File: src/rtl/vc_arbiter.sv
// Two-VC read arbiter: strict priority by default, weighted round robin when
// VC_ARB_WRR_EN is defined. Strobes are registered; data_out lands two cycles after a strobe.
module vc_arbiter #(
  parameter int data_width   = 6,
  parameter int weight_width = 4
) (
  input  logic                    clk,
  input  logic                    reset,
  input  logic                    init,
  input  logic [weight_width-1:0] weight_VC0,
  input  logic                    empty_VC0,
  input  logic                    empty_VC1,
  input  logic [data_width-1:0]   data_VC0,
  input  logic [data_width-1:0]   data_VC1,
  input  logic                    pause,
  output logic                    rd_VC0,
  output logic                    rd_VC1,
  output logic [data_width-1:0]   data_out,
  output logic                    valid_out,
  output logic                    vc_out,
  output logic [1:0]              state
);

  localparam logic [1:0] ST_RESET  = 2'b00;
  localparam logic [1:0] ST_INIT   = 2'b01;
  localparam logic [1:0] ST_IDLE   = 2'b10;
  localparam logic [1:0] ST_ACTIVE = 2'b11;

  logic [1:0]            r_state;
  logic [1:0]            w_state_next;
  logic                  r_rd0;
  logic                  r_rd1;
  logic                  r_tag_valid;
  logic                  r_tag_vc;
  logic [data_width-1:0] r_data_out;
  logic                  r_valid_out;
  logic                  r_vc_out;
  logic                  w_rd_en;
  logic                  w_pick_vc1;
  logic                  w_rd0;
  logic                  w_rd1;

  always_comb begin
    w_state_next = r_state;
    case (r_state)
      ST_RESET: w_state_next = ST_INIT;
      ST_INIT:  w_state_next = init ? ST_INIT : ST_IDLE;
      ST_IDLE: begin
        if (init)
          w_state_next = ST_INIT;
        else if ((!empty_VC0 || !empty_VC1) && !pause)
          w_state_next = ST_ACTIVE;
      end
      default: begin
        if (init)
          w_state_next = ST_INIT;
        else if ((empty_VC0 && empty_VC1) || pause)
          w_state_next = ST_IDLE;
      end
    endcase
  end

  // Strobes follow the next state, so a read is only issued into a cycle spent in ACTIVE
  // and pause/init/empty suppress it combinationally in the cycle they are seen.
  assign w_rd_en = (w_state_next == ST_ACTIVE);

`ifdef VC_ARB_WRR_EN
  logic [weight_width-1:0] r_weight;
  logic [weight_width-1:0] r_wrr_cnt;
  logic [weight_width-1:0] w_weight_eff;

  assign w_weight_eff = (r_weight == '0) ? {{(weight_width-1){1'b0}}, 1'b1} : r_weight;
  assign w_pick_vc1   = empty_VC0 || (!empty_VC1 && (r_wrr_cnt >= w_weight_eff));

  always_ff @(posedge clk or posedge reset) begin
    if (reset) begin
      r_weight  <= '0;
      r_wrr_cnt <= '0;
    end else begin
      if (r_state == ST_INIT)
        r_weight <= weight_VC0;
      if (empty_VC1 || w_rd1)
        r_wrr_cnt <= '0;
      else if (w_rd0)
        r_wrr_cnt <= r_wrr_cnt + 1'b1;
    end
  end
`else
  logic w_unused_weight;

  assign w_unused_weight = ^weight_VC0;
  assign w_pick_vc1      = empty_VC0;
`endif

  assign w_rd0 = w_rd_en && !w_pick_vc1;
  assign w_rd1 = w_rd_en && w_pick_vc1;

  // The strobe registers are the first tag stage; r_tag_* is the second, aligned with FIFO data.
  always_ff @(posedge clk or posedge reset) begin
    if (reset) begin
      r_state     <= ST_RESET;
      r_rd0       <= 1'b0;
      r_rd1       <= 1'b0;
      r_tag_valid <= 1'b0;
      r_tag_vc    <= 1'b0;
      r_data_out  <= '0;
      r_valid_out <= 1'b0;
      r_vc_out    <= 1'b0;
    end else begin
      r_state     <= w_state_next;
      r_rd0       <= w_rd0;
      r_rd1       <= w_rd1;
      r_tag_valid <= r_rd0 || r_rd1;
      r_tag_vc    <= r_rd1;
      r_valid_out <= r_tag_valid;
      r_vc_out    <= r_tag_valid && r_tag_vc;
      if (r_tag_valid)
        r_data_out <= r_tag_vc ? data_VC1 : data_VC0;
      else
        r_data_out <= '0;
    end
  end

  assign rd_VC0    = r_rd0;
  assign rd_VC1    = r_rd1;
  assign data_out  = r_data_out;
  assign valid_out = r_valid_out;
  assign vc_out    = r_vc_out;
  assign state     = r_state;

endmodule

File: config.mk
export PLATFORM = ihp-sg13g2
export DESIGN_NAME = vc_arbiter
export DESIGN_NICKNAME = d
export VERILOG_FILES = /design/src/rtl/vc_arbiter.sv
export SDC_FILE = /design/constraint.sdc
export NUM_CORES = 1
export LEC_CHECK = 0
export BUFFER_PORTS_ARGS = -buffer_cell sg13g2_buf_2
export CORE_AREA = 18 18 81 84
export CTS_CLUSTER_SIZE = 5
export DETAILED_ROUTE_END_ITERATION = 16
export DIE_AREA = 0 0 99 102
export SLEW_MARGIN = 20
export SYNTH_ARGS = -nofsm -noshare
export SYNTH_HDL_FRONTEND = slang
export SYNTH_SLANG_ARGS = --single-unit
File: constraint.sdc
create_clock -name clk -period 0.8 [get_ports clk]
set_input_delay 0.12 -clock clk [delete_from_list [all_inputs] [get_ports clk]]
set_output_delay 0.12 -clock clk [all_outputs]
set_load 0.02 [all_outputs]
==> impl_metrics.ini <==
[setup_path]
endpoint_kind = flip-flop
cp.required_ps = 860
start_kind = flip-flop
r2r_setup_slack_ps = 120
r2r_cells = 2
cp_max_fo = 7
worst-setup-path-type = reg2reg
r2r-end = data_out[5]$_DFF_PP0_
r2r-start = r_tag_vc$_DFF_PP0_
cp_data_arrival_time_ps = 740

[clocking]
path_clk_slew_ps = 70
clk_latency_ps = 160
cts_tree = built
cts-resized-gates = 0
cts_root_buf = buf_2
clk_path_buf_depth = 2
postCtsSetupBuffers = 0
cts_num_sinks = 14
cts_hold_buf = 0
cts_buffers = 3
htreeDepth = 1

[global_route]
antenna_found_initial = 0
grt_pass1_wl_mm = 2.58
grt_max_degree = 9
grt.overflow.total = 0
track_usage = 0.0256
grt_pass1_vias = 379

[power_and_ir_drop]
leakagePower_uw = 0.178
ir_worst_vdd_v = 0.00632
cellPowerDensity_nw_per_um2 = 1000

[sta]
fin_setup_tns_ps = 0
drv_fanout = 0
slew_headroom = 0.927
max_freq_mhz = 1470
finalCriticalPeriod_ps = 683
min_period_over_period = 0.853
slew_viol_final = 0
tightest_slew_ps = 183
hold_violations = 0
clock-skew-final_ps = 1.54
grt_setup_unrepaired = no
setup_viol = 0

[yosys]
syn_avg_cell_area_um2 = 25.9
synth_area_um2 = 985
ys_types = 11
syn_nets = 60
synth-seq-cells = 14
postSynthCellCount = 38
yosys_warnings = 1
synth-seq-area-share = 0.696

[drt]
top_layer_used = Metal3
routed-wl-metal3_um = 810
wl_per_cell_um = 24.3
drc_errors = 0
wl_metal2_um = 893
wl_metal4_um = 0
drt_iter0_drc = 18
wl_mm = 1.70
antenna_left = 0
num_vias = 340
via_per_inst = 4.86
drtPass1Iterations = 2

[floorplanning]
taps = 0
core_area_um2 = 4010
num_rows = 17
fp.dieArea_um2 = 10100
dieWidth_um = 99
die_h_um = 102
ioPinCount = 34
initial_core_util = 0.246

[placement]
place.gp.congestion = 0.523
dp.cells = 67
portBuffers = 29
place_hpwl_mm = 1.48

[finish]
fillers = 274
layout_commonest_cell = buf_2
most-common-layout-cells = buf_2 (32), dfrbpq_1 (14), and2_1 (7)
antenna_cells = 0
fin_nets = 94
final_cells = 70
area.growth.synth_to_final_pct = 26.3
drive_above_1_share = 0.471

[flow_run]
drv_cap = 0

[min_path]
min_from = empty_VC1
hold_path_class = in2reg
worstHoldEndpoint = rd_VC1$_DFF_PP0_
min_delay_path_depth = 2

[status]
status = complete, no violations
==> metrics by stage <==
step           utilization  hold WS [ps]  setup slack, ps  total power [uW]  instance area, um2
6_report             0.310          78.2              117              1250                1240
3_5_place_dp         0.304           206              118              1080                1220
5_1_grt              0.310          55.9             62.0              1290                1240
2_1_floorplan            -           178              181              1030                 985
4_1_cts              0.310          66.9              101              1260                1240
3_3_place_gp         0.304           204              131              1070                1220
==> layer usage <==
metal,vias to the layer above,GRT usage
Metal1,200,-
Metal2,140,0.0602
Metal3,0,0.0435
Metal4,0,0
Metal5,-,0
==> cell type report <==
type                    instances  area, um2  area share
inverters                       2       10.9     0.00875
flip-flops and latches         14        686       0.551
clock buffers                   3       27.2      0.0219
repair buffers                 30        278       0.223
multi-input cells              21        243       0.195
==> synthesized netlist by cell type (all sizes together) <==
library cell / count / share of area
nor3: 1 / 0.0092
buf: 1 / 0.046
dfrbpq: 14 / 0.70
a21oi: 1 / 0.0092
and2: 7 / 0.064
mux2: 6 / 0.11
inv: 2 / 0.011
nand2b: 2 / 0.018
nor4: 1 / 0.011
or2: 1 / 0.0092
nor2: 2 / 0.015
==> critical path, cell delays in order (launching register included) <==
cell and delay [ps]:
dfrbpq_1 300, mux2_1 210, and2_1 80
==> kinds of logic after synthesis <==
logic type	synth area share
buffers and inverters	0.0571
AOI/OAI and AO/OA	0.00921
DFF	0.696
and+or+nand+nor	0.127
muxes	0.110
==> sequential cells by signal, summed over array words and instances (netlist names) <==
name and cells:
data_out 6, r_tag_valid 1, r_tag_vc 1, rd_VC0 1, rd_VC1 1, state 2, valid_out 1, vc_out 1
==> worst max path at each step <==
stage / slack (ps) / start / endpoint
after detailed placement: 120 / r_tag_vc$_DFF_PP0_ / data_out[5]$_DFF_PP0_
after global placement: 130 / r_tag_vc$_DFF_PP0_ / data_out[1]$_DFF_PP0_
after global routing: 60 / r_tag_vc$_DFF_PP0_ / data_out[5]$_DFF_PP0_
after floorplan: 180 / r_tag_vc$_DFF_PP0_ / data_out[0]$_DFF_PP0_
final: 120 / r_tag_vc$_DFF_PP0_ / data_out[5]$_DFF_PP0_
after CTS: 100 / r_tag_vc$_DFF_PP0_ / data_out[5]$_DFF_PP0_
==> where the power goes <==
part	internal (uW)	switching [uW]	total, uW
combinational	49.0	40.9	89.9
sequential	962	7.84	969
clock	75.0	115	190
Power figures use the tool's default switching activity.
